This design was run with a modified .lib file in place of the original IHP SG13G2 PDK's. Gate delays, capacitances and power were changed (see the excerpt below), so these are not the results of the original IHP SG13G2. The PDK's .lef, .gds and wire RC files are unchanged.

<file path="src/rtl/ifetch_pkg.sv">
// Shared types and constants for the instruction fetch queue.
// The package covers the fetch state, the redirect kinds and the redirect priority decode.
package ifetch_pkg;

   localparam int XLEN_DEFAULT = 32;
   localparam int INST_BYTES   = 4;

   typedef enum logic {
      RUN,
      FAULT
   } fetch_state_t;

   typedef enum logic [1:0] {
      REDIR_NONE,
      REDIR_BRANCH,
      REDIR_JAL,
      REDIR_JALR
   } redir_kind_t;

   // jalr wins over jal, and jal wins over a taken branch.
   function automatic redir_kind_t redir_decode(input logic branch, input logic jal,
                                                input logic jalr);
      if (jalr)
         return REDIR_JALR;
      if (jal)
         return REDIR_JAL;
      if (branch)
         return REDIR_BRANCH;
      return REDIR_NONE;
   endfunction

endpackage

</file>
<file path="src/rtl/ifetch_queue_fifo.sv">
// Synchronous FIFO with occupancy count and a single-cycle flush.
// Flush overrides a push or pop in the same cycle.
module sync_fifo #(
   parameter int WIDTH = 32,
   parameter int DEPTH = 4
) (
   input  logic                     clk,
   input  logic                     rst_n,
   input  logic                     flush,
   input  logic                     push,
   input  logic [WIDTH-1:0]         push_data,
   input  logic                     pop,
   output logic [WIDTH-1:0]         pop_data,
   output logic [$clog2(DEPTH):0]   count
);

   localparam int AW = $clog2(DEPTH);
   localparam int CW = AW + 1;

   logic [WIDTH-1:0] mem [DEPTH];
   logic [AW-1:0]    wr_ptr;
   logic [AW-1:0]    rd_ptr;
   logic [CW-1:0]    cnt;
   logic             full;
   logic             empty;
   logic             do_push;
   logic             do_pop;

   assign full     = (cnt == CW'(DEPTH));
   assign empty    = (cnt == '0);
   assign do_pop   = pop && !empty;
   assign do_push  = push && (!full || do_pop);
   assign pop_data = mem[rd_ptr];
   assign count    = cnt;

   always_ff @(posedge clk) begin
      if (!rst_n || flush) begin
         wr_ptr <= '0;
         rd_ptr <= '0;
         cnt    <= '0;
      end else begin
         if (do_push) begin
            mem[wr_ptr] <= push_data;
            wr_ptr      <= wr_ptr + AW'(1);
         end
         if (do_pop)
            rd_ptr <= rd_ptr + AW'(1);
         cnt <= cnt + CW'(do_push) - CW'(do_pop);
      end
   end

endmodule

</file>
<file path="src/rtl/ifetch_queue.sv">
// Fetch unit: issues word fetches under a credit limit and queues returned instructions with their PCs.
// Redirects flush queued and in-flight work; a misaligned target parks the unit in FAULT.
module ifetch_queue
   import ifetch_pkg::*;
#(
   parameter int              XLEN     = XLEN_DEFAULT,
   parameter logic [XLEN-1:0] RESET_PC = '0,
   parameter int              FQ_DEPTH = 4
) (
   input  logic            clk,
   input  logic            rst_n,
   output logic            imem_req_valid,
   input  logic            imem_req_ready,
   output logic [XLEN-1:0] imem_req_addr,
   input  logic            imem_rsp_valid,
   input  logic [31:0]     imem_rsp_data,
   input  logic            redir_branch,
   input  logic            redir_jal,
   input  logic            redir_jalr,
   input  logic [XLEN-1:0] redir_pc,
   input  logic [XLEN-1:0] rs1,
   input  logic [XLEN-1:0] imm,
   output logic            inst_valid,
   input  logic            inst_ready,
   output logic [31:0]     inst_data,
   output logic [XLEN-1:0] inst_pc,
   output logic            fetch_fault,
   output logic [XLEN-1:0] fault_addr
);

   localparam int            CW        = $clog2(FQ_DEPTH) + 1;
   localparam logic [CW:0]   DEPTH_LIM = (CW + 1)'(FQ_DEPTH);

   fetch_state_t       state;
   fetch_state_t       state_next;
   redir_kind_t        kind;
   logic [XLEN-1:0]    fetch_pc;
   logic [XLEN-1:0]    target;
   logic               redir;
   logic               target_bad;
   logic [CW-1:0]      in_flight;
   logic [CW-1:0]      in_flight_next;
   logic [CW-1:0]      drop_cnt;
   logic [CW-1:0]      q_count;
   logic [CW-1:0]      tag_count;
   logic [CW:0]        occupancy;
   logic               req_hs;
   logic               rsp_push;
   logic               q_pop;
   logic               q_empty;
   logic [XLEN-1:0]    tag_pc;
   logic [XLEN+31:0]   q_head;
   logic [XLEN+31:0]   head_hold;

   // Redirect target: jalr clears bit 0 of rs1+imm, the others are PC-relative.
   always_comb begin
      kind   = redir_decode(redir_branch, redir_jal, redir_jalr);
      target = redir_pc + imm;
      if (kind == REDIR_JALR)
         target = (rs1 + imm) & ~XLEN'(1);
   end

   assign redir      = (kind != REDIR_NONE);
   assign target_bad = target[1];

   always_comb begin
      state_next = state;
      if (redir)
         state_next = target_bad ? FAULT : RUN;
   end

   // Queued entries plus outstanding requests never exceed the queue depth, so a response always has room.
   assign occupancy      = {1'b0, q_count} + {1'b0, in_flight};
   assign imem_req_valid = rst_n && (state == RUN) && (occupancy < DEPTH_LIM);
   assign imem_req_addr  = fetch_pc;
   assign req_hs         = imem_req_valid && imem_req_ready;
   assign in_flight_next = in_flight + CW'(req_hs) - CW'(imem_rsp_valid);
   assign rsp_push       = imem_rsp_valid && (drop_cnt == '0) && !redir && (tag_count != '0);
   assign q_empty        = (q_count == '0);
   assign q_pop          = inst_valid && inst_ready;
   assign fetch_fault    = (state == FAULT);

   always_ff @(posedge clk) begin
      if (!rst_n) begin
         state      <= RUN;
         fetch_pc   <= RESET_PC;
         in_flight  <= '0;
         drop_cnt   <= '0;
         fault_addr <= '0;
      end else begin
         state     <= state_next;
         in_flight <= in_flight_next;
         if (redir) begin
            drop_cnt <= in_flight_next;
            if (target_bad)
               fault_addr <= target;
            else
               fetch_pc <= target;
         end else begin
            if (imem_rsp_valid && (drop_cnt != '0))
               drop_cnt <= drop_cnt - CW'(1);
            if (req_hs)
               fetch_pc <= fetch_pc + XLEN'(INST_BYTES);
         end
      end
   end

   sync_fifo #(
      .WIDTH (XLEN),
      .DEPTH (FQ_DEPTH)
   ) u_tag_q (
      .clk       (clk),
      .rst_n     (rst_n),
      .flush     (redir),
      .push      (req_hs && !redir),
      .push_data (fetch_pc),
      .pop       (rsp_push),
      .pop_data  (tag_pc),
      .count     (tag_count)
   );

   sync_fifo #(
      .WIDTH (XLEN + 32),
      .DEPTH (FQ_DEPTH)
   ) u_inst_q (
      .clk       (clk),
      .rst_n     (rst_n),
      .flush     (redir),
      .push      (rsp_push),
      .push_data ({tag_pc, imem_rsp_data}),
      .pop       (q_pop),
      .pop_data  (q_head),
      .count     (q_count)
   );

   // Keeps the last presented head so decode sees stable data while the queue is empty.
   always_ff @(posedge clk) begin
      if (!rst_n)
         head_hold <= '0;
      else if (!q_empty)
         head_hold <= q_head;
   end

   assign inst_valid = !q_empty;
   assign inst_pc    = q_empty ? head_hold[XLEN+31:32] : q_head[XLEN+31:32];
   assign inst_data  = q_empty ? head_hold[31:0] : q_head[31:0];

endmodule

</file>
<file path="config.mk">
export PLATFORM = ihp-sg13g2
export DESIGN_NAME = ifetch_queue
export DESIGN_NICKNAME = d
export VERILOG_FILES = /design/src/rtl/ifetch_pkg.sv /design/src/rtl/ifetch_queue_fifo.sv /design/src/rtl/ifetch_queue.sv
export SDC_FILE = /design/constraint.sdc
export NUM_CORES = 1
export LEC_CHECK = 0
export ABC_AREA = 0
export BUFFER_PORTS_ARGS = -buffer_cell sg13g2_buf_1
export CORE_AREA = 18 18 324 327
export CTS_CLUSTER_SIZE = 6
export DETAILED_ROUTE_END_ITERATION = 8
export DIE_AREA = 0 0 342 345
export HOLD_SLACK_MARGIN = 0.12
export LIB_FILES = /design/modified/sg13g2_stdcell_typ_1p20V_25C.lib
export PLACE_DENSITY_LB_ADDON = 0.25
export SLEW_MARGIN = 40
export SYNTH_ARGS = -nofsm -noshare
export SYNTH_HDL_FRONTEND = slang
export SYNTH_SLANG_ARGS = --single-unit
</file>
<file path="constraint.sdc">
create_clock -name clk -period 7.1 [get_ports clk]
set_clock_uncertainty 0.15 [all_clocks]
set_input_delay 0 -clock clk [delete_from_list [all_inputs] [get_ports clk]]
set_output_delay 0 -clock clk [all_outputs]
set_load 0.005 [all_outputs]
</file>
<file path="ihp-sg13g2_excerpts/config.mk">
# From ihp-sg13g2/config.mk (excerpt)
# A value set with ?= is a default, which the design's own settings replace.
export DONT_USE_CELLS += \
sg13g2_lgcp_1 \
sg13g2_sighold \
sg13g2_slgcp_1 \
sg13g2_dfrbp_2
export CORE_MARGIN ?= 17.5
export PLACE_DENSITY ?= 0.65
export MIN_ROUTING_LAYER    ?= Metal2
export MAX_ROUTING_LAYER    ?= Metal5
</file>
<file path="ihp-sg13g2_excerpts/tech.lef">
# From ihp-sg13g2/lef/sg13g2_tech.lef (excerpt)
LAYER Metal2
  TYPE ROUTING ;
  DIRECTION VERTICAL ;
  PITCH 0.48 ;
  WIDTH 0.20 ;
END Metal2
LAYER Metal3
  TYPE ROUTING ;
  DIRECTION HORIZONTAL ;
  PITCH 0.42 ;
  WIDTH 0.20 ;
END Metal3
LAYER Metal4
  TYPE ROUTING ;
  DIRECTION VERTICAL ;
  PITCH 0.48 ;
  WIDTH 0.20 ;
END Metal4
LAYER Metal5
  TYPE ROUTING ;
  DIRECTION HORIZONTAL ;
  PITCH 0.42 ;
  WIDTH 0.20 ;
END Metal5
# From ihp-sg13g2/lef/sg13g2_stdcell.lef (excerpt)
SITE CoreSite
  CLASS CORE ;
  SIZE 0.48 BY 3.78 ;
END CoreSite
</file>
<file path="ihp-sg13g2_excerpts/setRC.tcl">
# From ihp-sg13g2/setRC.tcl (excerpt)
# Resistance in kohm and capacitance in pF, per um of wire. Final timing uses extracted values instead.
set_layer_rc -layer Metal2 -resistance 2.53519E-03 -capacitance 1.69121E-04
set_layer_rc -layer Metal3 -resistance 1.54329E-03 -capacitance 1.82832E-04
set_layer_rc -layer Metal4 -resistance 6.31424E-04 -capacitance 1.66454E-04
set_layer_rc -layer Metal5 -resistance 6.84051E-04 -capacitance 8.57431E-05
set_wire_rc -signal -resistance 2.07259E-03 -capacitance 1.73072E-04
set_wire_rc -clock -resistance 2.48603E-03 -capacitance 1.44812E-04
</file>
<file path="ihp-sg13g2_excerpts/modified/cells.lib">
/* modified .lib: these are not the original PDK's values */
/* Excerpt of the modified library that the flow read. It holds, for a selection of cell families,
   the type with the most instances after synthesis of run 1. It also covers part of the worst setup
   path after layout of run 1. Some of that path's arcs have their delay table, with only the index
   points near the path's slews and loads. Of an arc's conditions, only those that set its delay on
   the path are kept. Further tables are examples, with their first few index points only.
   Everything else is left out. */
/* /design/modified/sg13g2_stdcell_typ_1p20V_25C.lib (modified) */
library (sg13g2_stdcell_typ_1p20V_25C) {
  delay_model : table_lookup;
  capacitive_load_unit (1,pf);
  leakage_power_unit : "1pW";
  time_unit : "1ns";
  voltage_unit : "1V";
  nom_voltage : 1.2;
  power_lut_template (POWER_7x7ds1) {
    variable_1 : input_transition_time;
    variable_2 : total_output_net_capacitance;
  }
  lu_table_template (TIMING_DELAY_7x7ds1) {
    variable_1 : input_net_transition;
    variable_2 : total_output_net_capacitance;
  }
  power_lut_template (passive_POWER_7x1ds1) {
    variable_1 : input_transition_time;
  }
  cell (sg13g2_a21oi_1) {
    area : 9.072;
    cell_leakage_power : 125.925;
    pin (Y) {
      direction : "output";
      function : "!((A1*A2)+B1)";
      max_capacitance : 0.3;
    }
    pin (A1) {
      direction : "input";
      capacitance : 0.00443046;
    }
    pin (A2) {
      direction : "input";
      capacitance : 0.00448275;
    }
    pin (B1) {
      direction : "input";
      capacitance : 0.00423109;
    }
  }
  cell (sg13g2_a21oi_2) {
    area : 14.5152;
    pin (Y) {
      direction : "output";
      function : "!((A1*A2)+B1)";
      max_capacitance : 0.6;
      timing () {
        related_pin : "A1";
        timing_sense : negative_unate;
        timing_type : combinational;
        cell_fall (TIMING_DELAY_7x7ds1) {
          index_1 ("0.0966, 0.174, 0.3294");
          index_2 ("0.001, 0.0468");
          values ( \
            "0.0771059, 0.212549", \
            "0.097605, 0.257112", \
            "0.125777, 0.327749" \
          );
        }
      }
    }
    pin (A1) {
      direction : "input";
      capacitance : 0.00854517;
    }
    pin (A2) {
      direction : "input";
      capacitance : 0.00893801;
    }
    pin (B1) {
      direction : "input";
      capacitance : 0.00829096;
    }
  }
  cell (sg13g2_and2_1) {
    area : 9.072;
    cell_leakage_power : 275.22;
    pin (X) {
      direction : "output";
      function : "(A*B)";
      max_capacitance : 0.3;
      timing () {
        related_pin : "A";
        timing_sense : positive_unate;
        timing_type : combinational;
        cell_rise (TIMING_DELAY_7x7ds1) {
          index_1 ("0.0186, 0.0966, 0.174");
          index_2 ("0.001, 0.0234, 0.039");
          values ( \
            "0.106076, 0.216131, 0.286056", \
            "0.15758, 0.269192, 0.338995", \
            "0.191378, 0.304312, 0.374477" \
          );
        }
      }
    }
    pin (A) {
      direction : "input";
      capacitance : 0.00305107;
    }
    pin (B) {
      direction : "input";
      capacitance : 0.00304334;
    }
  }
  cell (sg13g2_buf_1) {
    area : 7.2576;
    cell_leakage_power : 164.372;
    pin (X) {
      direction : "output";
      function : "A";
      max_capacitance : 0.3;
    }
    pin (A) {
      direction : "input";
      capacitance : 0.00294241;
    }
  }
  cell (sg13g2_dfrbpq_1) {
    area : 48.9888;
    cell_leakage_power : 1066.98;
    pin (Q) {
      direction : "output";
      function : "IQ";
      max_capacitance : 0.3;
      timing () {
        related_pin : "CLK";
        timing_sense : non_unate;
        timing_type : rising_edge;
        cell_rise (TIMING_DELAY_7x7ds1) {
          index_1 ("0.0186, 0.0966, 0.174");
          index_2 ("0.001, 0.0234, 0.039");
          values ( \
            "0.286051, 0.405447, 0.484716", \
            "0.354806, 0.475255, 0.554735", \
            "0.40178, 0.522008, 0.601468" \
          );
        }
      }
    }
    pin (CLK) {
      direction : "input";
      capacitance : 0.00329592;
      internal_power () {
        rise_power (passive_POWER_7x1ds1) {
          index_1 ("0.0186, 0.0966, 0.174");
          values ( \
            "0.0140294, 0.0135388, 0.0135724" \
          );
        }
      }
    }
    pin (D) {
      direction : "input";
      capacitance : 0.00168935;
    }
    pin (RESET_B) {
      direction : "input";
      capacitance : 0.00605313;
    }
    ff (IQ,IQN) {
      clear : "RESET_B'";
      clocked_on : "CLK";
      next_state : "D";
    }
  }
  cell (sg13g2_dlygate4sd3_1) {
    area : 16.3296;
    pin (X) {
      direction : "output";
      function : "A";
      max_capacitance : 0.3;
      timing () {
        related_pin : "A";
        timing_sense : positive_unate;
        timing_type : combinational;
        cell_rise (TIMING_DELAY_7x7ds1) {
          index_1 ("0.0186, 0.0966, 0.174, 0.3294, 0.6408");
          index_2 ("0.001, 0.0234");
          values ( \
            "0.558983, 0.685187", \
            "0.624784, 0.75105", \
            "0.673392, 0.799523", \
            "0.747389, 0.873817", \
            "0.855692, 0.982238" \
          );
        }
      }
    }
    pin (A) {
      direction : "input";
      capacitance : 0.00195228;
    }
  }
  cell (sg13g2_inv_1) {
    area : 5.4432;
    cell_leakage_power : 131.677;
    pin (Y) {
      direction : "output";
      function : "!(A)";
      max_capacitance : 0.3;
      timing () {
        related_pin : "A";
        timing_sense : negative_unate;
        timing_type : combinational;
        cell_rise (TIMING_DELAY_7x7ds1) {
          index_1 ("0.0186, 0.0966, 0.174");
          index_2 ("0.001, 0.0234");
          values ( \
            "0.0376334, 0.155361", \
            "0.0728951, 0.233104", \
            "0.0905105, 0.294685" \
          );
        }
      }
    }
    pin (A) {
      direction : "input";
      capacitance : 0.00349829;
    }
  }
  cell (sg13g2_mux2_1) {
    area : 18.144;
    cell_leakage_power : 406.459;
    pin (X) {
      direction : "output";
      function : "(!S*A0)+(S*A1)";
      max_capacitance : 0.3;
      timing () {
        related_pin : "A0";
        timing_sense : positive_unate;
        timing_type : combinational;
        cell_rise (TIMING_DELAY_7x7ds1) {
          index_1 ("0.0186, 0.0966, 0.174");
          index_2 ("0.001, 0.0234");
          values ( \
            "0.0894269, 0.169364", \
            "0.129626, 0.209939", \
            "0.156981, 0.238305" \
          );
        }
      }
      internal_power () {
        related_pin : "S";
        rise_power (POWER_7x7ds1) {
          index_1 ("0.0186, 0.0966");
          index_2 ("0.001, 0.0234");
          values ( \
            "0.0162474, 0.0169287", \
            "0.0160839, 0.0167306" \
          );
        }
      }
    }
    pin (A0) {
      direction : "input";
      capacitance : 0.00414302;
    }
    pin (A1) {
      direction : "input";
      capacitance : 0.00429807;
    }
    pin (S) {
      direction : "input";
      capacitance : 0.00752496;
    }
  }
  cell (sg13g2_nand2_1) {
    area : 7.2576;
    cell_leakage_power : 182.803;
    pin (Y) {
      direction : "output";
      function : "!(A*B)";
      max_capacitance : 0.3;
      timing () {
        related_pin : "B";
        timing_sense : negative_unate;
        timing_type : combinational;
        cell_rise (TIMING_DELAY_7x7ds1) {
          index_1 ("0.174, 0.3294, 0.6408");
          index_2 ("0.001, 0.0234, 0.039");
          values ( \
            "0.0659379, 0.1681, 0.217453", \
            "0.0840519, 0.222351, 0.284003", \
            "0.106256, 0.301444, 0.384298" \
          );
        }
      }
    }
    pin (A) {
      direction : "input";
      capacitance : 0.00343426;
    }
    pin (B) {
      direction : "input";
      capacitance : 0.00354396;
    }
  }
  cell (sg13g2_nor2_1) {
    area : 7.2576;
    cell_leakage_power : 93.7036;
    pin (Y) {
      direction : "output";
      function : "!(A+B)";
      max_capacitance : 0.3;
    }
    pin (A) {
      direction : "input";
      capacitance : 0.00419614;
    }
    pin (B) {
      direction : "input";
      capacitance : 0.0040283;
    }
  }
  cell (sg13g2_nor4_1) {
    area : 10.8864;
    pin (Y) {
      direction : "output";
      function : "!(A+B+C+D)";
      max_capacitance : 0.3;
      timing () {
        related_pin : "A";
        timing_sense : negative_unate;
        timing_type : combinational;
        cell_fall (TIMING_DELAY_7x7ds1) {
          index_1 ("0.3294, 0.6408");
          index_2 ("0.001, 0.0234, 0.039");
          values ( \
            "0.116335, 0.229784, 0.283338", \
            "0.157445, 0.315469, 0.388213" \
          );
        }
      }
    }
    pin (A) {
      direction : "input";
      capacitance : 0.00412171;
    }
    pin (B) {
      direction : "input";
      capacitance : 0.00414414;
    }
    pin (C) {
      direction : "input";
      capacitance : 0.00410182;
    }
    pin (D) {
      direction : "input";
      capacitance : 0.00390897;
    }
  }
  cell (sg13g2_o21ai_1) {
    area : 9.072;
    cell_leakage_power : 189.96;
    pin (Y) {
      direction : "output";
      function : "!((A1+A2)*B1)";
      max_capacitance : 0.3;
      timing () {
        related_pin : "A1";
        timing_sense : negative_unate;
        timing_type : combinational;
        cell_fall (TIMING_DELAY_7x7ds1) {
          index_1 ("0.3294, 0.6408");
          index_2 ("0.001, 0.0234, 0.039");
          values ( \
            "0.13042, 0.297822, 0.386043", \
            "0.160983, 0.384296, 0.491247" \
          );
        }
      }
      internal_power () {
        related_pin : "B1";
        rise_power (POWER_7x7ds1) {
          index_1 ("0.0186, 0.0966, 0.174");
          index_2 ("0.001, 0.0234");
          values ( \
            "0.00284813, 0.00371182", \
            "0.0025902, 0.00331488", \
            "0.00283957, 0.00307161" \
          );
        }
      }
    }
    pin (A1) {
      direction : "input";
      capacitance : 0.00374242;
    }
    pin (A2) {
      direction : "input";
      capacitance : 0.00370807;
    }
    pin (B1) {
      direction : "input";
      capacitance : 0.00356269;
    }
  }
  cell (sg13g2_or2_1) {
    area : 9.072;
    cell_leakage_power : 170.045;
    pin (X) {
      direction : "output";
      function : "(A+B)";
      max_capacitance : 0.3;
      timing () {
        related_pin : "A";
        timing_sense : positive_unate;
        timing_type : combinational;
        cell_rise (TIMING_DELAY_7x7ds1) {
          index_1 ("0.0186, 0.0966, 0.174");
          index_2 ("0.001, 0.0234");
          values ( \
            "0.0648217, 0.140692", \
            "0.10756, 0.184032", \
            "0.135122, 0.212594" \
          );
        }
      }
    }
    pin (A) {
      direction : "input";
      capacitance : 0.0025675;
    }
    pin (B) {
      direction : "input";
      capacitance : 0.002389;
    }
  }
  cell (sg13g2_tiehi) {
    area : 7.2576;
    cell_leakage_power : 128.326;
    pin (L_HI) {
      direction : "output";
      function : "1";
    }
  }
  cell (sg13g2_xnor2_1) {
    area : 14.5152;
    cell_leakage_power : 227.877;
    pin (Y) {
      direction : "output";
      function : "!(A^B)";
      max_capacitance : 0.3;
    }
    pin (A) {
      direction : "input";
      capacitance : 0.0059591;
    }
    pin (B) {
      direction : "input";
      capacitance : 0.00539361;
    }
  }
  cell (sg13g2_xor2_1) {
    area : 14.5152;
    pin (X) {
      direction : "output";
      function : "(A^B)";
      max_capacitance : 0.3;
      timing () {
        related_pin : "B";
        timing_sense : positive_unate;
        timing_type : combinational;
        when : "!A";
        cell_rise (TIMING_DELAY_7x7ds1) {
          index_1 ("0.0966, 0.174");
          index_2 ("0.001, 0.0234");
          values ( \
            "0.170943, 0.381306", \
            "0.205223, 0.415708" \
          );
        }
      }
    }
    pin (A) {
      direction : "input";
      capacitance : 0.00608999;
    }
    pin (B) {
      direction : "input";
      capacitance : 0.00544375;
    }
  }
}
</file>
Results with the modified .lib:
* Use of the excerpt's cells after synthesis of run 1
** Instances and area
- dfrbpq_1 :: number 527, total area 25817.1 um^2
- mux2_1 :: number 452, total area 8201.1 um^2
- nor2_1 :: number 168, total area 1219.3 um^2
- o21ai_1 :: number 137, total area 1242.9 um^2
- buf_1 :: number 129, total area 936.2 um^2
- nand2_1 :: number 107, total area 776.6 um^2
- a21oi_1 :: number 97, total area 880.0 um^2
- and2_1 :: number 94, total area 852.8 um^2
- xnor2_1 :: number 64, total area 929.0 um^2
- inv_1 :: number 59, total area 321.1 um^2
- xor2_1 :: number 39, total area 566.1 um^2
- or2_1 :: number 20, total area 181.4 um^2
- nor4_1 :: number 15, total area 163.3 um^2
- a21oi_2 :: number 3, total area 43.5 um^2
- tiehi :: number 1, total area 7.3 um^2
- types not in the excerpt (28) :: number 536, total area 8841.9 um^2
- total :: number 2448, total area 50979.5 um^2

* Cell delays on the worst setup path of the routed design of run 1
Loads are pin plus wire capacitance. Wire resistance can move a delay away from a plain table lookup.
** Launch
- Path type :: input port to flip-flop
- Input arrival :: 0.0000 ns
** Arc by arc
- dlygate4sd3_1 :: pins A -> X, transitions rise -> rise, wire delay to the input 0.0001 ns, input slew 0.0001 ns, output load 0.0057 pF, cell delay 0.5701 ns, arrival at the output 0.5701 ns
- buf_1 :: pins A -> X, transitions rise -> rise, wire delay to the input 0.0001 ns, input slew 0.0714 ns, output load 0.0402 pF, cell delay 0.2995 ns, arrival at the output 0.8697 ns
- a21oi_2 :: pins A1 -> Y, transitions rise -> fall, wire delay to the input 0.0010 ns, input slew 0.2737 ns, output load 0.0282 pF, cell delay 0.2263 ns, arrival at the output 1.0970 ns
- a221oi_1 :: pins A1 -> Y, transitions fall -> rise, wire delay to the input 0.0006 ns, input slew 0.1688 ns, output load 0.0268 pF, cell delay 0.4710 ns, arrival at the output 1.5686 ns
- o21ai_1 :: pins A1 -> Y, transitions rise -> fall, wire delay to the input 0.0004 ns, input slew 0.4685 ns, output load 0.0166 pF, cell delay 0.2780 ns, arrival at the output 1.8470 ns
- nand2_1 :: pins B -> Y, transitions fall -> rise, wire delay to the input 0.0005 ns, input slew 0.2006 ns, output load 0.0068 pF, cell delay 0.0972 ns, arrival at the output 1.9447 ns
- a22oi_1 :: pins A1 -> Y, transitions rise -> fall, wire delay to the input 0.0001 ns, input slew 0.0714 ns, output load 0.0522 pF, cell delay 0.3454 ns, arrival at the output 2.2902 ns
- a221oi_1 :: pins A2 -> Y, transitions fall -> rise, wire delay to the input 0.0024 ns, input slew 0.3774 ns, output load 0.0157 pF, cell delay 0.4246 ns, arrival at the output 2.7173 ns
- nor4_1 :: pins A -> Y, transitions rise -> fall, wire delay to the input 0.0000 ns, input slew 0.3394 ns, output load 0.0175 pF, cell delay 0.2019 ns, arrival at the output 2.9193 ns
- nor3_2 :: pins A -> Y, transitions fall -> rise, wire delay to the input 0.0004 ns, input slew 0.1375 ns, output load 0.0207 pF, cell delay 0.1952 ns, arrival at the output 3.1149 ns
- a221oi_1 :: pins C1 -> Y, transitions rise -> fall, wire delay to the input 0.0002 ns, input slew 0.1668 ns, output load 0.0103 pF, cell delay 0.1220 ns, arrival at the output 3.2371 ns
- nor4_2 :: pins A -> Y, transitions fall -> rise, wire delay to the input 0.0001 ns, input slew 0.1718 ns, output load 0.0190 pF, cell delay 0.2648 ns, arrival at the output 3.5020 ns
- dlygate4sd3_1 :: pins A -> X, transitions rise -> rise, wire delay to the input 0.0002 ns, input slew 0.2173 ns, output load 0.0055 pF, cell delay 0.7194 ns, arrival at the output 4.2216 ns
- mux2_1 :: pins A0 -> X, transitions rise -> rise, wire delay to the input 0.0000 ns, input slew 0.0701 ns, output load 0.0046 pF, cell delay 0.1289 ns, arrival at the output 4.3505 ns
- dlygate4sd3_1 :: pins A -> X, transitions rise -> rise, wire delay to the input 0.0000 ns, input slew 0.0498 ns, output load 0.0102 pF, cell delay 0.6374 ns, arrival at the output 4.9879 ns
- xor2_1 :: pins B -> X, transitions rise -> rise, wire delay to the input 0.0001 ns, input slew 0.0983 ns, output load 0.0056 pF, cell delay 0.2150 ns, arrival at the output 5.2030 ns
- a21oi_1 :: pins A2 -> Y, transitions rise -> fall, wire delay to the input 0.0001 ns, input slew 0.1343 ns, output load 0.0039 pF, cell delay 0.1161 ns, arrival at the output 5.3192 ns
** At the end point
- Data arrival time :: 5.3193 ns
- Required time :: 7.3519 ns
- Slack :: 2.0327 ns

Results with the modified .lib:
==> reports/results.txt, run 1 <==
Syn Std Cell Area: 51000 um^2
WHS Path Cells: 4
Metal3 usage: 16.8%
first-pass GRT wire length: 152000 um
die area: 118000 um^2
Slew @ Worst Pin: 1.17 ns
Fin Hold WS: 0.164 ns
routed wire length: 98900 um
worst-case clock buffer depth: 3
Netlist cell types: 43
Placed Area: 55500 um^2
initial antenna violation count: 0
hold_buf cts: 124
post-route setup TNS: 0 ns
Syn Area/Cell: 20.8 um^2
share of cells above drive strength 1: 4.11%
clock root cell: buf_16
Pleak: 4.89 uW
grt ovf: 0
failing checks: max-fanout violations
synth warn: 1
die width: 342 um
DR WL Metal4: 3130 um
P&R area growth vs syn: 23.2%
maxcap violations: 0
Rows: 81
max frequency: 197 MHz
Max-slew headroom: 53.5%
Die Y: 345 um
Critical Path RT: 7.35 ns
Metal2 Wirelength: 52800 um
crit path capture type: flop
WP data arrival: 5.32 ns
minimum clock period: 5.07 ns
Vias: 20500
Remaining DRCs: 0
Metal2 Use GR: 26.9%
Routed WL per cell: 28.8 um
H-Tree Depth: 4
PostCTS Resize Cnt: 0
Worst R2R Start: imem_req_addr[5]$_SDFFE_PN0P_
CTS tree: done
first-iteration detailed-routing DRC count: 1197
Worst-path clk slew: 0.04 ns
IO Count: 267
GR peak layer: Metal2
critical path peak fanout: 7
Final Hold Viols: 0
Metal4 Track Usage GR: 0.336%
Post CTS Setup Buffer Count: 0
maximum vdd ir drop: 2740 uV
Most used DFF post-synth: dfrbpq_1
Slew Viols, Final: 0
final number of setup-violating endpoints: 0
Hold Path Class: primary input to flop
cells on worst reg2reg path: 15
reg-to-reg slack, setup: 2.16 ns
status: complete, but fails checks
# port buffers: 264
Syn Inst Count: 2448
max-fanout violation count: 1
diodes inserted: 0
drt via density: 5.97
Clock Sinks: 527
number of routed nets with antenna violations: 0
total CTS buffers: 105
hold_sp: imm[29]
FF-to-FF End: imem_req_addr[31]$_SDFFE_PN0P_
vias in the first global route: 21500
First-pass DRT Iterations: 5
Power Density: 175 nW/um^2
Clk Latency, worst-skew pair: 0.68 ns
wire length on Metal3: 42900 um
post-synthesis register bit count: 527
DP HPWL: 76300 um
largest net degree at the start of global routing: 17
register area share after synthesis: 50.6%
GP Congestion: 0.573
Initial Util: 54.5%
startpoint types: primary input
design area: 62800 um^2
layout net count: 3559
WS Path Type: primary input to flop
Tap Cells: 0
period utilisation layout: 71.4%
gr usage total: 10.8%
RSZ-0062 raised after global routing: no
core area: 93600 um^2
WHS Endpoint: fault_addr[29]$_SDFFE_PN0P_
-- metal layers --
metal | part of all wire [%] | up-vias
Metal5 | 0.026 | -
Metal4 | 3.2 | 6
Metal3 | 43 | 519
Metal2 | 53 | 9362
Metal1 | - | 10600
-- worst max-delay path, stage by stage --
cell and delay [ns]:
dlygate4sd3_1 0.57, buf_1 0.30, a21oi_2 0.23, a221oi_1 0.47
o21ai_1 0.28, nand2_1 0.10, a22oi_1 0.35, a221oi_1 0.42
nor4_1 0.20, nor3_2 0.20, a221oi_1 0.12, nor4_2 0.26
dlygate4sd3_1 0.72, mux2_1 0.13, dlygate4sd3_1 0.64, xor2_1 0.21
a21oi_1 0.12
-- registers in the layout, summed over array words and instances (netlist names), 3 cells and up, named ones only --
name and cells:
drop_cnt 3, imem_req_addr 31, u_inst_q.count 3, in_flight 3
u_tag_q.mem 124, u_tag_q.count 3, fault_addr 32, u_inst_q.mem 252
head_hold 63
-- cell usage in the layout (no fill, tap or decap), types with 7 or more instances in the layout --
| cell | instances |
|---|---|
| a22oi_1 | 39 |
| nand3b_1 | 7 |
| and3_1 | 16 |
| nor2b_1 | 10 |
| inv_1 | 60 |
| dlygate4sd3_1 | 129 |
| xor2_1 | 39 |
| buf_16 | 113 |
| and2_1 | 94 |
| mux4_1 | 94 |
| a21oi_1 | 97 |
| or3_1 | 10 |
| and4_1 | 7 |
| buf_2 | 8 |
| nor2_1 | 168 |
| nand2b_1 | 18 |
| tiehi | 527 |
| or2_1 | 20 |
| dfrbpq_1 | 527 |
| nor4_1 | 15 |
| buf_1 | 456 |
| nand3_1 | 52 |
| nand4_1 | 19 |
| o21ai_1 | 137 |
| a21o_1 | 38 |
| nor3_1 | 56 |
| nand2_1 | 107 |
| a221oi_1 | 24 |
| xnor2_1 | 64 |
| mux2_1 | 452 |
-- worst max path at each step --
stage                                endpoint                          start  depth (start not counted)  slack [ns]
6_report          fault_addr[31]$_SDFFE_PN0P_                         imm[1]                         17        2.03
5_1_grt           fault_addr[31]$_SDFFE_PN0P_                         imm[1]                         17        1.71
4_1_cts           fault_addr[31]$_SDFFE_PN0P_                         imm[3]                         17        2.15
3_3_place_gp    u_inst_q.mem[1][28]$_DFFE_PP_                     redir_jalr                          9        2.57
2_1_floorplan  imem_req_addr[27]$_SDFFE_PN0P_  imem_req_addr[5]$_SDFFE_PN0P_                         17        3.40
3_5_place_dp    u_inst_q.mem[1][27]$_DFFE_PP_                     redir_jalr                          9        2.52
-- stage by stage --
step	utilization, %	power, uW	setup slack [ns]	cells
global route	67.1	11200	1.71	3430
global placement	59.3	5990	2.57	3187
detailed placement	59.3	6000	2.52	3187
CTS	67.0	11000	2.15	3425
finish	67.1	11000	2.03	3430
floorplan	-	5860	3.40	2975
-- power breakdown --
part	switching, uW	internal (uW)
Combinational	393	403
Clock	1170	3740
Sequential	50.8	5220
Total	1610	9360
-- Yosys cell counts (52+ instances only) --
master,count,area share (%)
buf_2,66,1.2
a21oi_1,97,1.7
dfrbpq_1,527,51
inv_1,59,0.63
nand3_1,52,0.93
nor3_1,56,1.0
nor2_1,168,2.4
o21ai_1,137,2.4
and2_1,94,1.7
mux4_1,94,7.0
mux2_1,452,16
nand2_1,107,1.5
xnor2_1,64,1.8
buf_1,129,1.8
-- logic make-up after synthesis --
logic type	synth area share, %
AOI/OAI and AO/OA	6.71
xor gates and xnor gates	2.93
buffers and inverters	5.83
DFF	50.6
muxes	23.2
other	0.0285
and+or+nand+nor	10.7
-- area by class of cell --
| type | instances | area, um^2 |
|---|---|---|
| Clock buffer | 113 | 5130 |
| Clock inverter | 1 | 5.44 |
| Fill cell | 4106 | 30800 |
| Inverter | 60 | 328 |
| Multi-Input combinational cell | 1607 | 22200 |
| Sequential cell | 527 | 25800 |
| Tie cell | 529 | 3840 |
| Timing Repair Buffer | 593 | 5490 |
Power figures use the tool's default switching activity.
==> run 2, diff against run 1 <==
--- a/config.mk
+++ b/config.mk
@@ -5,12 +5,12 @@
 export SDC_FILE = /design/constraint.sdc
 export NUM_CORES = 1
 export LEC_CHECK = 0
-export ABC_AREA = 0
+export ABC_AREA = 1
 export BUFFER_PORTS_ARGS = -buffer_cell sg13g2_buf_1
-export CORE_AREA = 18 18 324 327
+export CORE_AREA = 18 18 325 328
 export CTS_CLUSTER_SIZE = 6
 export DETAILED_ROUTE_END_ITERATION = 8
-export DIE_AREA = 0 0 342 345
+export DIE_AREA = 0 0 343 346
 export HOLD_SLACK_MARGIN = 0.12
 export LIB_FILES = /design/modified/sg13g2_stdcell_typ_1p20V_25C.lib
 export PLACE_DENSITY_LB_ADDON = 0.25
==> constraint.sdc (replaced) <==
create_clock -name clk -period 4.58 [get_ports clk]
set_clock_uncertainty 0.15 [all_clocks]
set_input_delay 0 -clock clk [delete_from_list [all_inputs] [get_ports clk]]
set_output_delay 0 -clock clk [all_outputs]
set_load 0.005 [all_outputs]
Results with the modified .lib:
==> run 2 against run 1 <==
The flow finishes with violations (max-fanout violations, negative setup slack). Setup slack got worse by 2.1 ns. Cell count rose by 41%. Critical endpoint is now imem_req_addr[31]$_SDFFE_PN0P_. Critical path depth rose by 25.
==> reports/results.txt, run 2 <==
status: complete, but fails checks (unchanged)
failing checks: max-fanout violations, negative setup slack (was max-fanout violations)
Power, Total: 16900 uW (was 11000 uW)
die width: 343 um (was 342 um)
Clock Sinks: 527 (unchanged)
# port buffers: 264 (unchanged)
Largest register FFs: 252 (unchanged)
period utilisation layout: 101%
most frequent cells in the layout: nand2_1 (968), o21ai_1 (630), buf_1 (597) (was dfrbpq_1 (527), tiehi (527), buf_1 (456))
Worst R2R Start: imem_req_addr[4]$_SDFFE_PN0P_ (was imem_req_addr[5]$_SDFFE_PN0P_)
Pleak: 4.40 uW (was 4.89 uW)
register area share after synthesis: 51.1% (was 50.6%)
Area contributors post-synth: dfrbpq_1 (51%), nand2_1 (14%), o21ai_1 (11%) (was dfrbpq_1 (51%), mux2_1 (16%), mux4_1 (7.0%))
grt ovf: 0 (unchanged)
drt via density: 5.36 (was 5.97)
Top Registers: u_inst_q.mem: 252 flops, u_tag_q.mem: 124 flops, head_hold: 63 flops (unchanged)
Most used DFF post-synth: dfrbpq_1 (unchanged)
WS Path Type: flop to flop (was primary input to flop)
Syn Inst Count: 3548 (was 2448)
Fin Hold WS: 0.0770 ns (was 0.164 ns)
Syn Std Cell Area: 50500 um^2 (was 51000 um^2)
DP HPWL: 75800 um (was 76300 um)
First-pass DRT Iterations: 5 (unchanged)
Max-slew headroom: 75.4% (was 53.5%)
Netlist cell types: 37 (was 43)
Power Density: 256 nW/um^2 (was 175 nW/um^2)
CTS tree: done (unchanged)
most common cell after layout, fill and taps aside: nand2_1
largest net degree at the start of global routing: 17 (unchanged)
crit path capture type: flop (unchanged)
first-iteration detailed-routing DRC count: 1251 (was 1197)
Hold Path Class: primary input to flop (unchanged)
Final Hold Viols: 0 (unchanged)
Worst-path clk slew: 0.04 ns (about the same)
Remaining DRCs: 0 (unchanged)
initial antenna violation count: 0 (unchanged)
final core occ: 70.5% (was 67.1%)
Vias: 25900 (was 20500)
Clk Latency, worst-skew pair: 0.65 ns (was 0.68 ns)
max-fanout violation count: 1 (unchanged)
minimum clock period: 4.65 ns
power share of the combinational group: 7.0% (was 7.3%)
Die Y: 346 um (was 345 um)
Yosys top cell area share: 51.1% (was 50.6%)
Initial Util: 53.8% (was 54.5%)
startpoint types: flop (was primary input)
IO Count: 267 (unchanged)
hold_sp: redir_pc[14] (was imm[29])
routed wire length: 104000 um (was 98900 um)
Net Switching: 2450 uW (was 1610 uW)
Syn Area/Cell: 14.2 um^2 (was 20.8 um^2)
sequential share of power: 48.2% (was 48.0%)
maxcap violations: 0 (unchanged)
first-pass GRT wire length: 164000 um (was 152000 um)
RSZ-0062 raised after global routing: yes (was no)
Pint: 14500 uW (was 9360 uW)
reg-to-reg slack, setup: -0.07 ns (was 2.16 ns)
WP data arrival: 4.94 ns (was 5.32 ns)
Routed WL per cell: 21.4 um (was 28.8 um)
most numerous cell in the Yosys netlist: nand2_1 (was dfrbpq_1)
critical path's largest stage delay: 0.42 ns (was 0.72 ns)
vias in the first global route: 26000 (was 21500)
number of routed nets with antenna violations: 0 (unchanged)
final number of setup-violating endpoints: 4 (was 0)
Critical Path RT: 4.87 ns (was 7.35 ns)
die area: 119000 um^2 (was 118000 um^2)
crit path from: imem_req_addr[4]$_SDFFE_PN0P_ (was imm[1])
top cell type by total area after synthesis: dfrbpq_1 (unchanged)
core area: 93900 um^2 (was 93600 um^2)
diodes inserted: 0 (unchanged)
P&R area growth vs syn: 31.0% (was 23.2%)
synth warn: 1 (unchanged)
crit-path most repeated cell: nor2_2
Top reg by flops: u_inst_q.mem (unchanged)
Slew @ Worst Pin: 0.616 ns (was 1.17 ns)
total CTS buffers: 105 (unchanged)
Slew Viols, Final: 0 (unchanged)
post-synthesis register bit count: 527 (unchanged)
maximum vdd ir drop: 13200 uV (was 2740 uV)
GP Congestion: 0.549 (was 0.573)
share of cells above drive strength 1: 7.46% (was 4.11%)
layout net count: 4966 (was 3559)
gr usage total: 11.1% (was 10.8%)
power share of the clock group: 44.8% (was 44.7%)
worst-case clock buffer depth: 3 (unchanged)
commonest cells in the netlist: nand2_1 (971), o21ai_1 (630), dfrbpq_1 (527), inv_1 (277), a21oi_1 (226) (was dfrbpq_1 (527), mux2_1 (452), nor2_1 (168), o21ai_1 (137), buf_1 (129))
post-route setup TNS: -0.157 ns (was 0 ns)
CP max stage cell: dfrbpq_2 (was dlygate4sd3_1)
Rows: 81 (unchanged)
critical path peak fanout: 3 (was 7)
slack of the critical path: -0.0657 ns (was 2.03 ns)
Tap Cells: 0 (unchanged)
H-Tree Depth: 4 (unchanged)
clock root cell: buf_16 (unchanged)
switching share of total power: 14.4% (was 14.7%)
max frequency: 215 MHz
[run 2: changes by cell type in the layout (fill, tap and decap cells not counted), moves of 128 or more]
cell | before | now
o21ai_1 | 137 | 630
buf_1 | 456 | 597
nand2_1 | 107 | 968
nand3_1 | 52 | 192
mux2_1 | 452 | 0
a21oi_1 | 97 | 225
inv_1 | 60 | 277
[run 2: worst paths after layout]
path                                    end  cells past startpoint
max          imem_req_addr[31]$_SDFFE_PN0P_                     42
min             fault_addr[15]$_SDFFE_PN0P_                      8
max reg2reg  imem_req_addr[31]$_SDFFE_PN0P_                     42
min reg2reg    u_inst_q.mem[2][9]$_DFFE_PP_                      2
[run 2: power groups by stage]
stage | clock [uW] | sequential (uW) | combinational, uW
after floorplan | 0 | 8250 | 661
after global placement | 0 | 8270 | 878
after detailed placement | 0 | 8280 | 893
after CTS | 7620 | 8170 | 1160
after global routing | 7800 | 8180 | 1290
final | 7590 | 8170 | 1180
[run 2: stage by stage]
| step | area (um^2) | worst slack, ns | cells |
|---|---|---|---|
| after global placement | 57000 | 0.0201 | 4456 |
| after floorplan | 54400 | 0.191 | 4075 |
| after global routing | 66200 | -0.378 | 4837 |
| after CTS | 66100 | 0.00619 | 4829 |
| after detailed placement | 57100 | -0.113 | 4457 |
| final | 66200 | -0.0657 | 4837 |
[run 2: cell type report]
cell class	instances	area, um^2
repair buffers	855	8350
clock inverters	1	5.44
inverters	386	2530
flip-flops and latches	527	25800
tie cells	529	3840
clock buffers	113	5130
fillers	4408	27700
multi-input cells	2426	20500
[run 2: kinds of logic (layout without fill, tap and decap cells)]
logic type             Yosys count  in the layout  share of synthesized area [%]
flip-flops                     527            527                           51.1
XOR/XNOR                        32             32                          0.919
AND/OR/NAND/NOR               1484           1484                           22.9
buffers and inverters          593           1355                           8.33
AO/OA/AOI/OAI                  910            910                           16.7
other                            2            529                         0.0287
[run 2: per-layer routing]
metal | vias up | wire length (um) | global-route usage [%]
Metal5 | - | 41 | 0
Metal4 | 6 | 3790 | 0.207
Metal3 | 622 | 44500 | 17.6
Metal2 | 11400 | 55200 | 27.7
Metal1 | 13900 | - | -
[run 2: what timing repair did]
| item | CTS | global route |
|---|---|---|
| gates resized for setup | 1 | 21 |
| pin swaps | 5 | 18 |
| endpoints found under the setup margin | 4 | 39 |
| hold buffers | 229 | 3 |
| setup buffers | 29 | 25 |
| endpoints found under the hold margin | 210 | 4 |
| gates cloned | 0 | 0 |
[run 2: worst max-delay path: cells and delay by family (launching register included)]
kind                   cells  cell delay, ns
AO/OA/AOI/OAI              1            0.13
XOR/XNOR                   1            0.21
AND/OR/NAND/NOR           27            2.46
buffers and inverters     13            1.03
flip-flops                 1            0.42
==> run 3, diff against run 2 <==
--- a/config.mk
+++ b/config.mk
@@ -7,10 +7,12 @@
 export LEC_CHECK = 0
 export ABC_AREA = 1
 export BUFFER_PORTS_ARGS = -buffer_cell sg13g2_buf_1
-export CORE_AREA = 18 18 325 328
+export CELL_PAD_IN_SITES_DETAIL_PLACEMENT = 0
+export CELL_PAD_IN_SITES_GLOBAL_PLACEMENT = 2
+export CORE_AREA = 18 18 400 403
 export CTS_CLUSTER_SIZE = 6
 export DETAILED_ROUTE_END_ITERATION = 8
-export DIE_AREA = 0 0 343 346
+export DIE_AREA = 0 0 418 421
 export HOLD_SLACK_MARGIN = 0.12
 export LIB_FILES = /design/modified/sg13g2_stdcell_typ_1p20V_25C.lib
 export PLACE_DENSITY_LB_ADDON = 0.25
Results with the modified .lib:
==> run 3 against run 2 <==
The flow still finishes with violations (max-fanout violations, negative setup slack). Setup slack gained 0.053 ns. Clock power grew 0.7%. Largest cell class unchanged. Utilization shrank 25 points. Die area grew 48%. Sequential power is essentially flat. Wire length grew 1.1%. Combinational power is essentially flat. Global-route usage shrank 3.5 points.
==> reports/results.txt, run 3 (synthesis gave the netlist of run 2 again) <==
status: complete, but fails checks (unchanged)
failing checks: max-fanout violations, negative setup slack (unchanged)
Net Switching: 2480 uW (was 2450 uW)
power share of the clock group: 45.0% (was 44.8%)
RSZ-0062 raised after global routing: yes (unchanged)
minimum clock period: 4.59 ns (was 4.65 ns)
Rows: 101 (was 81)
CTS tree: done (unchanged)
sequential share of power: 48.1% (was 48.2%)
die width: 418 um (was 343 um)
initial antenna violation count: 0 (unchanged)
routed wire length: 105000 um (was 104000 um)
Routed WL per cell: 21.7 um (was 21.4 um)
CP max stage cell: dfrbpq_2 (unchanged)
most common cell after layout, fill and taps aside: nand2_1 (unchanged)
Final Hold Viols: 0 (unchanged)
max-fanout violation count: 1 (unchanged)
CP bufs+invs: 13 (unchanged)
largest net degree at the start of global routing: 17 (unchanged)
Remaining DRCs: 0 (unchanged)
Worst path top cell family by delay: simple AND/OR/NAND/NOR gates (unchanged)
Power, Total: 17000 uW (was 16900 uW)
Top Registers: u_inst_q.mem: 252 flops, u_tag_q.mem: 124 flops, head_hold: 63 flops (unchanged)
total CTS buffers: 105 (unchanged)
Top reg by flops: u_inst_q.mem (unchanged)
DP HPWL: 82900 um (was 75800 um)
first-pass GRT wire length: 163000 um (was 164000 um)
final core occ: 45.4% (was 70.5%)
maximum vdd ir drop: 6320 uV (was 13200 uV)
Clock Sinks: 527 (unchanged)
# port buffers: 264 (unchanged)
Die Y: 421 um (was 346 um)
share of cells above drive strength 1: 7.61% (was 7.46%)
IO Count: 267 (unchanged)
power share of the combinational group: 6.9% (was 7.0%)
Tap Cells: 0 (unchanged)
Hold Path Class: primary input to flop (unchanged)
P&R area growth vs syn: 30.9% (was 31.0%)
vias in the first global route: 25900 (was 26000)
slack of the critical path: -0.0131 ns (was -0.0657 ns)
Vias: 24600 (was 25900)
number of routed nets with antenna violations: 0 (unchanged)
grt ovf: 0 (unchanged)
gr usage total: 7.67% (was 11.1%)
die area: 176000 um^2 (was 119000 um^2)
Max-slew headroom: 69.0% (was 75.4%)
first-iteration detailed-routing DRC count: 830 (was 1251)
First-pass DRT Iterations: 4 (was 5)
drt via density: 5.09 (was 5.36)
Largest register FFs: 252 (unchanged)
critical path peak fanout: 3 (unchanged)
crit-path most repeated cell: nor2_2 (unchanged)
Pleak: 11.3 uW (was 4.40 uW)
pre-CTS setup slack: -0.0269 ns (was -0.113 ns)
H-Tree Depth: 4 (unchanged)
layout net count: 4952 (was 4966)
clock root cell: buf_16 (unchanged)
diodes inserted: 0 (unchanged)
Slew @ Worst Pin: 0.777 ns (was 0.616 ns)
WP data arrival: 4.91 ns (was 4.94 ns)
max frequency: 218 MHz (was 215 MHz)
Pint: 14500 uW (about the same)
maxcap violations: 0 (unchanged)
crit path capture type: flop (unchanged)
Critical Path RT: 4.90 ns (was 4.87 ns)
most frequent cells in the layout: nand2_1 (969), o21ai_1 (630), buf_1 (578) (was nand2_1 (968), o21ai_1 (630), buf_1 (597))
Initial Util: 34.7% (was 53.8%)
critical path's largest stage delay: 0.42 ns (about the same)
startpoint types: flop (unchanged)
switching share of total power: 14.6% (was 14.4%)
final number of setup-violating endpoints: 2 (was 4)
GP Congestion: 0.517 (was 0.549)
Worst-path clk slew: 0.04 ns (about the same)
Power Density: 257 nW/um^2 (was 256 nW/um^2)
worst-case clock buffer depth: 3 (unchanged)
Slew Viols, Final: 0 (unchanged)
WS Path Type: flop to flop (unchanged)
Layout Cells excl Fill: 4823 (was 4837)
core area: 146000 um^2 (was 93900 um^2)
Clk Latency, worst-skew pair: 0.67 ns (was 0.65 ns)
DP Cell Count: 4464 (was 4457)
period utilisation layout: 100% (was 101%)
==> run 3: metrics by stage <==
stage / TNS [ns] / hold slack (ns) / area [um^2]
floorplan: 0 / 0.121 / 54400
global placement: 0 / 0.300 / 57200
detailed placement: -0.0493 / 0.300 / 57200
CTS: 0 / 0.121 / 66100
global route: -1.51 / 0.179 / 66200
finish: -0.0170 / 0.168 / 66200
==> run 3: layout make-up <==
cell class              count  area, um^2
fillers                  9070       79500
flip-flops and latches    527       25800
multi-input cells        2426       20500
repair buffers            841        8330
clock buffers             113        5130
tie cells                 529        3840
inverters                 386        2530
clock inverters             1        5.44
==> run 3: timing repair <==
action,CTS,global route
pin swaps,0,16
hold buffers,229,0
gates cloned,0,0
endpoints found under the hold margin,210,0
setup endpoints to repair,3,31
setup buffers,0,22
resized for setup,1,14
==> run 3: power by group through the flow <==
stage	logic, uW	clock network, uW	registers [uW]
floorplan	661	0	8250
global placement	931	0	8270
detailed placement	932	0	8270
CTS	1180	7720	8160
global route	1290	7920	8170
finish	1170	7640	8160
==> run 3: worst reg2reg max path, delay by kind of cell, from the launching register on <==
kind	cells	stage delay [ns]
simple gates	27	2.50
buf+inv	13	1.00
flops	1	0.42
compound gates	1	0.11
xor+xnor	1	0.21
==> run 3: worst paths after layout <==
path	end	startpoint	depth (start not counted)	slack [ns]
worst max-delay path	imem_req_addr[31]$_SDFFE_PN0P_	imem_req_addr[4]$_SDFFE_PN0P_	42	-0.01
worst min register to register	u_inst_q.mem[3][53]$_DFFE_PP_	u_inst_q.mem[3][53]$_DFFE_PP_	2	0.35
worst min-delay path	fault_addr[4]$_SDFFE_PN0P_	redir_pc[3]	8	0.17
worst max register to register	imem_req_addr[31]$_SDFFE_PN0P_	imem_req_addr[4]$_SDFFE_PN0P_	42	-0.01
==> run 3: routing by layer <==
layer	wire length (um)	track usage (%)
Metal2	54200	17.6
Metal3	49600	13.4
Metal4	916	0.0166
Metal5	0	0
